**src/rtl/spi_master_tx_if.sv**
```systemverilog
// Byte handshake plus SPI pin bundle for spi_master_tx.
// master: the transmitter's view; slave: the byte source / pin observer.
interface spi_master_tx_if;
    logic [7:0] tx_data;
    logic       tx_valid;
    logic       tx_ready;
    logic       sck;
    logic       cs;
    logic       mosi;
    logic       busy;
    logic       done;

    modport master (
        input  tx_data, tx_valid,
        output tx_ready, sck, cs, mosi, busy, done
    );

    modport slave (
        output tx_data, tx_valid,
        input  tx_ready, sck, cs, mosi, busy, done
    );
endinterface

```
**src/rtl/spi_master_tx.sv**
```systemverilog
// SPI mode-0 master transmitter, MSB first, sck = clk / (2*CLK_DIV).
// Define SPI_TX_BURST_EN to let back-to-back bytes share one cs-low frame.
module spi_master_tx #(
    parameter int CLK_DIV = 8,
    parameter int CS_GAP  = 16
) (
    input  logic           clk,
    input  logic           reset,
    spi_master_tx_if.master bus
);
    typedef enum logic [2:0] {S_IDLE, S_SETUP, S_HIGH, S_LOW, S_HOLD, S_GAP} state_t;

    localparam int CNT_MAX = (CLK_DIV > CS_GAP) ? CLK_DIV : CS_GAP;
    localparam int CNT_W   = $clog2(CNT_MAX);
    localparam logic [CNT_W-1:0] DIV_LAST = CNT_W'(CLK_DIV - 1);
    localparam logic [CNT_W-1:0] GAP_LAST = CNT_W'(CS_GAP - 1);

    state_t           state_q, state_d;
    logic [CNT_W-1:0] cnt_q, cnt_d;
    logic [2:0]       bit_q, bit_d;
    logic [7:0]       shift_q, shift_d;
    logic             sck_q, sck_d;
    logic             cs_q, cs_d;
    logic             mosi_q, mosi_d;

    logic half_end;
    logic last_bit_end;
    logic tx_ready_c;
    logic accept;

    always_comb begin
        state_d  = state_q;
        cnt_d    = cnt_q;
        bit_d    = bit_q;
        shift_d  = shift_q;
        mosi_d   = mosi_q;

        half_end     = (cnt_q == DIV_LAST);
        last_bit_end = (state_q == S_HIGH) && (bit_q == 3'd0) && half_end;
`ifdef SPI_TX_BURST_EN
        tx_ready_c = !reset && ((state_q == S_IDLE) || last_bit_end);
`else
        tx_ready_c = !reset && (state_q == S_IDLE);
`endif
        accept = bus.tx_valid && tx_ready_c;

        unique case (state_q)
            S_IDLE: begin
                if (accept) begin
                    state_d = S_SETUP;
                    cnt_d   = '0;
                    bit_d   = 3'd7;
                    shift_d = bus.tx_data;
                    mosi_d  = bus.tx_data[7];
                end
            end
            S_SETUP, S_LOW: begin
                if (half_end) begin
                    state_d = S_HIGH;
                    cnt_d   = '0;
                end else begin
                    cnt_d = cnt_q + CNT_W'(1);
                end
            end
            S_HIGH: begin
                // mosi only ever moves together with the falling sck edge
                if (half_end) begin
                    cnt_d = '0;
                    if (bit_q != 3'd0) begin
                        state_d = S_LOW;
                        bit_d   = bit_q - 3'd1;
                        shift_d = {shift_q[6:0], 1'b0};
                        mosi_d  = shift_q[6];
                    end
`ifdef SPI_TX_BURST_EN
                    else if (accept) begin
                        state_d = S_LOW;
                        bit_d   = 3'd7;
                        shift_d = bus.tx_data;
                        mosi_d  = bus.tx_data[7];
                    end
`endif
                    else begin
                        state_d = S_HOLD;
                    end
                end else begin
                    cnt_d = cnt_q + CNT_W'(1);
                end
            end
            S_HOLD: begin
                // sck stays low with cs still asserted so the slave closes its byte
                if (half_end) begin
                    state_d = S_GAP;
                    cnt_d   = '0;
                end else begin
                    cnt_d = cnt_q + CNT_W'(1);
                end
            end
            S_GAP: begin
                if (cnt_q == GAP_LAST) begin
                    state_d = S_IDLE;
                    cnt_d   = '0;
                end else begin
                    cnt_d = cnt_q + CNT_W'(1);
                end
            end
            default: begin
                state_d = S_IDLE;
                cnt_d   = '0;
            end
        endcase

        sck_d = (state_d == S_HIGH);
        cs_d  = (state_d == S_IDLE) || (state_d == S_GAP);
    end

    always_ff @(posedge clk) begin
        if (reset) begin
            state_q <= S_IDLE;
            cnt_q   <= '0;
            bit_q   <= 3'd0;
            shift_q <= 8'h00;
            sck_q   <= 1'b0;
            cs_q    <= 1'b1;
            mosi_q  <= 1'b0;
        end else begin
            state_q <= state_d;
            cnt_q   <= cnt_d;
            bit_q   <= bit_d;
            shift_q <= shift_d;
            sck_q   <= sck_d;
            cs_q    <= cs_d;
            mosi_q  <= mosi_d;
        end
    end

    assign bus.tx_ready = tx_ready_c;
    assign bus.sck      = sck_q;
    assign bus.cs       = cs_q;
    assign bus.mosi     = mosi_q;
    assign bus.busy     = (state_q != S_IDLE);
    assign bus.done     = last_bit_end;
endmodule
```
**src/flat_wrapper.sv**
```systemverilog
// flat-port wrapper written by rule: the top's interface ports become plain ports
module spi_master_tx_flat 
#(
    parameter int CLK_DIV = 8,
    parameter int CS_GAP  = 16
)
  (clk, reset, bus_tx_data, bus_tx_valid, bus_tx_ready, bus_sck, bus_cs, bus_mosi, bus_busy, bus_done);
  spi_master_tx_if bus_i ();
  input  logic clk;
  input  logic reset;
  input wire logic [$bits(bus_i.tx_data)-1:0] bus_tx_data;
  input wire logic [$bits(bus_i.tx_valid)-1:0] bus_tx_valid;
  output wire logic [$bits(bus_i.tx_ready)-1:0] bus_tx_ready;
  output wire logic [$bits(bus_i.sck)-1:0] bus_sck;
  output wire logic [$bits(bus_i.cs)-1:0] bus_cs;
  output wire logic [$bits(bus_i.mosi)-1:0] bus_mosi;
  output wire logic [$bits(bus_i.busy)-1:0] bus_busy;
  output wire logic [$bits(bus_i.done)-1:0] bus_done;
  assign bus_i.tx_data = bus_tx_data;
  assign bus_i.tx_valid = bus_tx_valid;
  assign bus_tx_ready = bus_i.tx_ready;
  assign bus_sck = bus_i.sck;
  assign bus_cs = bus_i.cs;
  assign bus_mosi = bus_i.mosi;
  assign bus_busy = bus_i.busy;
  assign bus_done = bus_i.done;
  spi_master_tx #(.CLK_DIV(CLK_DIV), .CS_GAP(CS_GAP)) u_core (.clk(clk), .reset(reset), .bus(bus_i));
endmodule
```
**config.mk**
```make
export PLATFORM = asap7
export DESIGN_NAME = spi_master_tx_flat
export DESIGN_NICKNAME = d
export VERILOG_FILES = /design/src/rtl/spi_master_tx_if.sv /design/src/rtl/spi_master_tx.sv /design/src/flat_wrapper.sv
export SDC_FILE = /design/constraint.sdc
export NUM_CORES = 1
export LEC_CHECK = 0
export BUFFER_PORTS_ARGS = -buffer_cell BUFx2_ASAP7_75t_R
export CORE_MARGIN = 1.2
export CORE_UTILIZATION = 57
export CORNER = TC
export CTS_CLUSTER_DIAMETER = 20
export DETAILED_ROUTE_END_ITERATION = 8
export PLACE_DENSITY = 0.8
export SETUP_SLACK_MARGIN = 5.0
export SLEW_MARGIN = 20
export SYNTH_ARGS = -nofsm -noshare
export SYNTH_HDL_FRONTEND = slang
export SYNTH_SLANG_ARGS = --single-unit
```
**constraint.sdc**
```tcl
# times in ps, capacitances in fF
create_clock -name clk -period 318 [get_ports clk]
set_input_delay 15.9 -clock clk [delete_from_list [all_inputs] [get_ports clk]]
set_output_delay 15.9 -clock clk [all_outputs]
set_load 2 [all_outputs]
```
==> results of run 1 <==
## what timing repair did
action	CTS	global route
endpoints found under the hold margin	6	0
gates resized for setup	0	0
hold buffers	2	0
## sequential cells by signal, summed over array words and instances (netlist names)
name             count
u_core.bus.mosi      1
u_core.cnt_q         4
u_core.bus.sck       1
u_core.state_q       3
u_core.bus.cs        1
u_core.shift_q       7
u_core.bit_q         3
## cell families (layout without fill, tap and decap cells)
group,Yosys count,count (layout),share of synthesized area [%]
buf+inv,31,54,12.0
simple gates,40,40,23.2
compound gates,44,44,30.8
flops,20,20,33.9
## worst reg2reg max path: cells and delay by family, from the launching register on
family                 cells  stage delay [ps]
AO/OA/AOI/OAI              2               50
AND/OR/NAND/NOR            2               95
buffers and inverters      2               49
flip-flops                 1               73
## synth_stat cells, types with 3 or more instances
cell type and number:
AND2x2 7, AND3x1 8, AND4x1 3, AO21x1 4, AO221x1 8, AOI21x1 5
BUFx6f 6, DFFHQNx1 20, INVx1 22, OA211x2 10, OA21x2 11, OR2x2 3
OR3x1 8, OR4x1 3
## cell type report
type                       count  share of cell area, %
multi-input combinational     84                   47.2
clock buffer                   4                   1.70
tap                           38                   5.62
timing repair buffer          27                   10.6
sequential                    20                   29.6
inverter                      23                   5.32
## path summary, 6_finish.rpt
check	from	end	slack, ps	depth (start not counted)
setup reg to reg	u_core.state_q[0]	u_core.bit_q[1]	36	6
setup / recovery	u_core.state_q[0]	u_core.bit_q[1]	36	6
hold reg to reg	u_core.bit_q[2]	u_core.bit_q[2]	62	1
hold / removal	reset	u_core.cnt_q[3]	8	3
## where the power goes
part	internal (mW)	switching, mW
clock network	0.0155	0.0228
registers	0.0786	0.00205
logic	0.0143	0.0138
## cell usage in the layout, fill, tap and decap left out, types with 2 or more instances in the layout
cell type and count:
AND4x1 3, AO221x1 8, BUFx2 21, OR3x1 8
OR2x2 3, AOI21x1 5, AND2x2 7, NAND2x2 2
AOI221x1 2, INVx1 22, AND3x1 8, OA211x2 10
DFFHQNx1 20, AO21x1 4, OA21x2 11, OAI21x1 2
BUFx3 9, OR4x1 3
## stage by stage
stage	hold WS [ps]	worst slack (ps)	cell area [sq um]	utilization, %
finish	8.33	36.3	19.7	71.2
global route	8.02	27.2	19.7	71.2
CTS	6.93	37.1	19.7	71.2
detailed placement	49.0	40.3	19.2	69.5
global placement	48.2	42.9	19.2	69.5
floorplan	30.1	54.0	17.2	-
## layer usage
| layer | global-route usage, % | part of all wire (%) | vias up | wire length, um |
|---|---|---|---|---|
| M1 | - | - | 531 | - |
| M2 | 16.2 | 38 | 679 | 125 |
| M3 | 13.4 | 48 | 83 | 157 |
| M4 | 1.93 | 9.5 | 13 | 31 |
| M5 | 2.61 | 3.4 | 0 | 11 |
| M6 | 0 | 0 | 0 | 0 |
| M7 | 0 | 0 | - | 0 |
==> flow_summary.yaml, run 1 <==
outcome:
  status: "finished, final reports clean"
sta:
  fin_crit_ps: 282
  max_freq_ghz: 3.55
  finalMaxSlewViolations: 0
  finalHoldViolations: 0
  slew_headroom_pct: 71.7
  report.final.setup_viol: 0
  worst_clock_skew_ps: 3.73
  setup-tns-final_ps: 0
  rsz0062_at_grt: "no"
  tightestPinTransition_ps: 90.6
  finalCritPeriodShare_pct: 88.6
setup_path:
  critical_path_peak_fanout: 10
  endpoint_kind: "flop"
  worst_path_max_delay_cell: "DFFHQNx1"
  cp.buffers_inverters: 2
  crit_required_ps: 350
  startpoint_class_of_the_critical_path: "flop"
  worst-setup-path-type: "flop to flop"
  family_with_the_most_delay_on_the_worst_path: "simple AND/OR/NAND/NOR gates"
  cp.arrival_ps: 314
  worst_path_largest_cell_delay_ps: 73
  worstPathCellList: "AND3x4 -> INVx4 -> OR3x1 -> BUFx3 -> AO32x1 -> AOI221x1"
cells_and_area:
  register_area_sq_um: 5.83
  antenna_cells_inserted: 0
  final-instance-count-excl-fill: 196
  multi_input_comb_area_sq_um: 9.30
  filler_cell_count: 162
  areaGrowthSynthToFinish_pct: 14.7
  share_of_final_layout_standard_cells_stronger_than_drive_strength_1_pct: 42.4
  layout.nets: 170
routing:
  vias_per_cell: 6.66
  via_count: 1306
  drt_first_iter_violations: 52
  wl_per_cell_um: 1.66
  ant_nets: 0
  drt_pass1_iterations: 3
  routed_wirelength_um: 326
  drc_errors: 0
pwr:
  maximum_resistive_drop_on_vdd_mv: 4.65
  pwr_density_cell_nw_per_um2: 7450
  power.total_mw: 0.147
  total_leakage_power_nw: 17.5
floorplanning:
  design.portCount: 17
  core.rowCount: 19
  floorplan.initialDensity_pct: 62.1
  placeableCoreArea_sq_um: 27.7
  dieArea_sq_um: 62.3
  chipWidth_um: 7.89
  die_height_um: 7.89
placed_design:
  place_hpwl_um: 255
  io_buffers: 16
  routabilityCongestion: 0.488
  place_inst: 190
synth:
  post_synth_num_cell_types: 27
  synthTopCellsByArea: "DFFHQNx1 (34%), AO221x1 (6.8%), OA211x2 (6.8%)"
  synthCells: 135
  synth_top_area_cell: "DFFHQNx1"
  postSynthAreaPerCell_sq_um: 0.127
  synth_fp_nets: 146
  ys_async_sr_fraction_pct: 0
  synth-seq-cells: 20
  synth.yosys.warnings: 1
  synth_ff_type: "DFFHQNx1"
  synthesis.area_sq_um: 17.2
  synth_seq_area_share_pct: 33.9
  synth_top_cell_area_share_pct: 33.9
global_route:
  grt_pass1_vias: 1263
  grt_use_total_pct: 7.01
  grt_pass1_wl_um: 553
  grt-ovfl-total: 0
  grt_start_max_net_pins: 16
hold_path:
  timing.hold.worst.class: "input pin to flop"
clock_network:
  cts.htree.levels: 1
  cts_inserted_buffers: 3
  max-clock-path-buffers: 2
  clock_tree_from_tritoncts: "done"
  worst_skew_pair.late_latency_ps: 47
  cts_sinks: 20
  register_clock_pin_slew_on_the_reported_worst_setup_and_hold_paths_ps: 34
  clk_root_buffer_cell: "BUFx2"
  post-cts-setup-buffer-count: 0
job:
  max_cap_viol_count: 0
(Power assumes the default switching activity.)
==> run 2, diff against run 1 <==
Settings changed: CORE_MARGIN 1.2 to default.
==> run 2 against run 1 <==
Compared with the run above: clock-buffer cell count shrank 1; largest cell class unchanged; design area shrank 1.6%; critical endpoint is now u_core.bus.cs; clock power shrank 18%; highest routed layer unchanged; critical path type unchanged.
==> flow_summary.yaml, run 2 (synthesis results as in run 1) <==
pwr:
  cell_internal_pwr_mw: 0.102
  p_clk_share_pct: 22.6
  maximum_resistive_drop_on_vdd_mv: 3.73
  switching_power_mw: 0.0371
  pwr_density_cell_nw_per_um2: 7180
  seq_power_share_pct: 57.9
  power_switching_share_pct: 26.6
  combPwrFrac_pct: 19.5
  total_leakage_power_nw: 16.9
floorplanning:
  dieArea_sq_um: 56.1
  design.portCount: 17
  core.rowCount: 20
  placeableCoreArea_sq_um: 29.5
  die_height_um: 7.49
  floorplan.initialDensity_pct: 58.4
  chipWidth_um: 7.49
sta:
  fin_crit_ps: 288
  setup-tns-final_ps: 0
  report.final.setup_viol: 0
  rsz0062_at_grt: "no"
  worst_clock_skew_ps: 3.67
  finalHoldViolations: 0
  max_freq_ghz: 3.47
  slew_headroom_pct: 66.2
  finalCritPeriodShare_pct: 90.7
  finalMaxSlewViolations: 0
  tightestPinTransition_ps: 108
setup_path:
  worst_path_max_delay_cell: "DFFHQNx1"
  regToRegStartpoint: "u_core.state_q[2]"
  cp-startpoint: "u_core.state_q[2]"
  cp.arrival_ps: 336
  worst_path_largest_cell_delay_ps: 73
  worst_r2r_endpoint: "u_core.bus.cs"
  critical_path_peak_fanout: 14
  worstPathCellList: "AND3x4 -> INVx4 -> OR3x1 -> OA211x2 -> AO221x1"
  startpoint_class_of_the_critical_path: "flop"
  rrSetupSlack_ps: 30
  crit_required_ps: 366
  reg2regPathDepth: 5
  worst-setup-path-type: "flop to flop"
  endpoint_kind: "flop"
cells_and_area:
  layout.nets: 167
  layout.cells.most_common_list: "INVx1 (22), BUFx2 (21), DFFHQNx1 (20), OA21x2 (11), OA211x2 (10)"
  regMostFlops: "u_core.shift_q"
  share_of_final_layout_standard_cells_stronger_than_drive_strength_1_pct: 40.9
  register_area_sq_um: 5.83
  multi_input_comb_area_sq_um: 9.30
  largest_register_ffs: 7
  filler_cell_count: 161
  mostFrequentLayoutCell: "INVx1"
  areaGrowthSynthToFinish_pct: 12.8
  largest_registers_in_the_final_layout: "u_core.shift_q (7), u_core.cnt_q (4)"
  final_util_pct: 65.9
  antenna_cells_inserted: 0
global_route:
  grt_use_total_pct: 6.75
  grt_pass1_wl_um: 506
  grt_start_max_net_pins: 16
  grt-ovfl-total: 0
  grt_pass1_vias: 1229
routing:
  via_count: 1333
  drt_pass1_iterations: 2
  wl_per_cell_um: 1.56
  routed_wirelength_um: 303
  ant_nets: 0
  vias_per_cell: 6.87
  drt_first_iter_violations: 47
  drc_errors: 0
clock_network:
  post-cts-setup-buffer-count: 0
  cts_resized: 0
  clock_tree_from_tritoncts: "done"
  register_clock_pin_slew_on_the_reported_worst_setup_and_hold_paths_ps: 33
  clk_root_buffer_cell: "BUFx2"
  max-clock-path-buffers: 2
  cts_inserted_buffers: 3
  cts_sinks: 20
  cts.htree.levels: 1
  worst_skew_pair.late_latency_ps: 45
hold_path:
  hold_crit_endpoint: "u_core.cnt_q[3]"
  timing.hold.worst.class: "input pin to flop"
  min-delay-start: "reset"
  worstHoldPathCells: 3
placed_design:
  routabilityCongestion: 0.475
  io_buffers: 16
  place_hpwl_um: 229
job:
  max_cap_viol_count: 0
outcome:
  status: "finished, final reports clean"
==> run 2: cell count changes in the layout (fill, tap and decap cells not counted) <==
cell	previous run	this run
BUFx4f	1	0
BUFx3	9	6
==> run 2: worst max-delay path by stage <==
stage,slack (ps),depth (start not counted),end
after floorplan,54,6,u_core.bit_q[0]
after global placement,38,5,u_core.bus.cs
after detailed placement,33,5,u_core.bus.cs
after CTS,32,5,u_core.bus.cs
after global routing,24,5,u_core.shift_q[3]
final,30,5,u_core.bus.cs
==> run 2: timing repair <==
item / CTS / global route
hold buffers: 2 / 0
setup endpoints to repair: 0 / 0
endpoints found under the hold margin: 5 / 0
==> run 2: cell type report <==
| class | count | area share [%] |
|---|---|---|
| clock buffer | 3 | 1.13 |
| sequential | 20 | 30.1 |
| multi-input combinational | 84 | 47.9 |
| timing repair buffer | 24 | 9.47 |
| tap | 40 | 6.01 |
| inverter | 23 | 5.41 |
==> run 2: power by group through the flow <==
stage | clock [mW] | sequential, mW | combinational (mW)
after floorplan | 0 | 0.0839 | 0.0220
after global placement | 0 | 0.0838 | 0.0264
after detailed placement | 0 | 0.0839 | 0.0267
after CTS | 0.0318 | 0.0806 | 0.0272
after global routing | 0.0338 | 0.0808 | 0.0284
final | 0.0314 | 0.0806 | 0.0272
==> run 2: worst max-delay path, delay by kind of cell (launching register included) <==
kind,cells,cell delay (ps)
simple gates,2,104
compound gates,2,100
flops,1,73
buf+inv,1,9
==> run 2: through the flow <==
stage               setup WS [ps]  std cells  hold slack [ps]  cell area (sq um)  power, mW
finish                       29.7        194             8.90               19.4      0.139
global route                 24.2        194             8.69               19.4      0.143
CTS                          31.9        194             8.75               19.4      0.140
detailed placement           33.1        189             48.8               19.0      0.111
global placement             37.9        189             48.2               19.0      0.110
floorplan                    54.0        135             30.1               17.2      0.106
==> run 2: metal layers <==
layer	track usage, %	part of all wire, %	routed length, um
M5	2.07	3.0	9
M2	14.9	39	118
M6	0	0	0
M4	2.10	11	32
M7	0	0	0
M3	13.7	47	143
==> run 3, diff against run 2 <==
Settings changed: CELL_PAD_IN_SITES_DETAIL_PLACEMENT from default to 1, CELL_PAD_IN_SITES_GLOBAL_PLACEMENT from default to 2, CORE_UTILIZATION 57 to 33, PLACE_DENSITY 0.8 to 0.75.
Clock period 318 ps to 235 ps, I/O delays scaled along.
==> run 3 against run 2 <==
Compared with the run above: the flow now finishes with violations (negative setup slack); non-clock buffer count grew 32; global-route usage fell by 0.75 points; cell count rose by 23%; worst hold slack got worse by 4.5 ps; maximum frequency rose by 13%; utilization fell by 19 points; sequential share of layout area fell by 5.2 points; critical path depth grew 2; sequential cell count stayed put; critical path type unchanged; largest cell class unchanged.
==> flow_summary.yaml, run 3 (synthesis results as in run 1) <==
clock_network:
  register_clock_pin_slew_on_the_reported_worst_setup_and_hold_paths_ps: 43
  max-clock-path-buffers: 2
  clock_tree_from_tritoncts: "done"
  cts.htree.levels: 1
  cts_sinks: 20
  clk_root_buffer_cell: "BUFx2"
  cts_inserted_buffers: 3
  worst_skew_pair.late_latency_ps: 50
setup_path:
  startpoint_class_of_the_critical_path: "flop"
  family_with_the_most_delay_on_the_worst_path: "compound AO/OA/AOI/OAI gates"
  worst_path_largest_cell_delay_ps: 68
  crit_required_ps: 284
  worst-setup-path-type: "flop to flop"
  worstPathCellList: "BUFx6f -> AND3x4 -> INVx4 -> OR3x1 -> BUFx6f -> OA211x2 -> AO221x1"
  critical_path_peak_fanout: 7
  cp.buffers_inverters: 3
  cp.arrival_ps: 306
  worst_path_max_delay_cell: "DFFHQNx2"
  endpoint_kind: "flop"
  path_common_cell: "BUFx6f"
cells_and_area:
  finish.instance_area_sq_um: 23.5
  regMostFlops: "u_core.shift_q"
  share_of_final_layout_standard_cells_stronger_than_drive_strength_1_pct: 51.9
  areaGrowthSynthToFinish_pct: 36.5
  mostFrequentLayoutCell: "BUFx3"
  antenna_cells_inserted: 0
  layout.nets: 199
  largest_registers_in_the_final_layout: "u_core.shift_q (7), u_core.cnt_q (4)"
  largest_register_ffs: 7
  layout.cells.most_common_list: "BUFx3 (30), INVx1 (22), BUFx2 (19), DFFHQNx1 (19), OA21x2 (11)"
routing:
  routed_wirelength_um: 424
  m3RoutedLength_um: 211
  vias_per_cell: 6.21
  ant_nets: 0
  via_count: 1484
  drt_first_iter_violations: 56
  wl_per_cell_um: 1.77
  drt_pass1_iterations: 3
  drc_errors: 0
  wirelength_m2_um: 184
  m4_wire_len_um: 19
sta:
  worst_clock_skew_ps: 5.46
  finalCritPeriodShare_pct: 109
  max_freq_ghz: 3.90
  tightestPinTransition_ps: 43.3
  finalHoldViolations: 0
  rsz0062_at_grt: "yes"
  fin_crit_ps: 256
  worst_slack_ps: -21.3
  slew_headroom_pct: 86.5
  finalMaxSlewViolations: 0
  report.final.setup_viol: 19
job:
  max_cap_viol_count: 0
pwr:
  total_leakage_power_nw: 24.7
  pwr_density_cell_nw_per_um2: 9020
  maximum_resistive_drop_on_vdd_mv: 2.48
floorplanning:
  placeableCoreArea_sq_um: 50.4
  dieArea_sq_um: 85.0
  die_height_um: 9.22
  chipWidth_um: 9.22
  floorplan.initialDensity_pct: 34.1
  design.portCount: 17
  core.rowCount: 26
global_route:
  grt_start_max_net_pins: 14
  grt-ovfl-total: 0
  grt_use_total_pct: 6.00
  grt_pass1_vias: 1430
  grt_pass1_wl_um: 660
outcome:
  status: "finished with violations"
  failed_checks: "negative setup slack"
placed_design:
  io_buffers: 16
  dpl_worst_slack_ps: -15.5
  post_dp_cell_area_sq_um: 21.2
  routabilityCongestion: 0.510
  place_hpwl_um: 306
hold_path:
  timing.hold.worst.class: "input pin to flop"
[run 3: cell types whose count changed in the layout (fill, tap and decap cells not counted)]
cell	before	now
BUFx6f	0	10
INVx3	0	1
DFFHQNx2	0	1
DFFHQNx1	20	19
AND2x2	7	3
AND2x4	0	4
BUFx3	6	30
BUFx2	21	19
[run 3: stage by stage]
stage	instances	TNS [ps]	utilization (%)	total power [mW]	hold WS [ps]
floorplan	135	-215	-	0.143	21.8
global placement	220	-82.7	42.1	0.157	49.1
detailed placement	220	-112	42.1	0.158	49.5
CTS	231	-259	44.4	0.208	5.63
global route	239	-411	46.6	0.217	5.59
finish	239	-297	46.6	0.212	4.37
[run 3: final timing paths]
check | startpoint | to | slack (ps) | cells past startpoint
worst max-delay path | u_core.state_q[0] | u_core.bus.cs | -21 | 7
worst min-delay path | bus_tx_data[0] | u_core.shift_q[0] | 4 | 5
worst max register to register | u_core.state_q[0] | u_core.bus.cs | -21 | 7
worst min register to register | u_core.shift_q[0] | u_core.shift_q[0] | 68 | 3
[run 3: worst register-to-register path: cells and delay by family (launching register included)]
family          cells  stage delay, ps
buf+inv             3              54
compound gates      2              72
flops               1              68
simple gates        2              61
[run 3: timing repair]
item	CTS	global route
hold buffers	2	0
setup buffers	4	8
gates resized for setup	8	9
cloned	1	0
endpoints found under the hold margin	5	0
pin swaps	7	6
setup endpoints to repair	17	20
[run 3: final cells by class]
class	count	area, sq um
multi-input cells	84	9.54
repair buffers	56	5.25
clock inverters	1	0.0729
well taps	52	1.52
clock buffers	3	0.219
flip-flops and latches	20	5.85
inverters	23	1.05
fillers	353	26.9
[run 3: per-layer routing]
| metal | up-vias | global-route usage [%] | share of wire, % |
|---|---|---|---|
| M7 | - | 0 | 0 |
| M6 | 0 | 0 | 0 |
| M5 | 0 | 1.44 | 2.1 |
| M4 | 15 | 1.28 | 4.5 |
| M3 | 60 | 12.5 | 50 |
| M2 | 820 | 13.6 | 43 |
| M1 | 589 | - | - |
[run 3: report_power, final]
| part | leakage [nW] | internal [mW] | switching, mW | total [mW] |
|---|---|---|---|---|
| clock | 0.281 | 0.0151 | 0.0365 | 0.0516 |
| combinational | 19.9 | 0.0289 | 0.0230 | 0.0518 |
| sequential | 4.51 | 0.106 | 0.00213 | 0.108 |
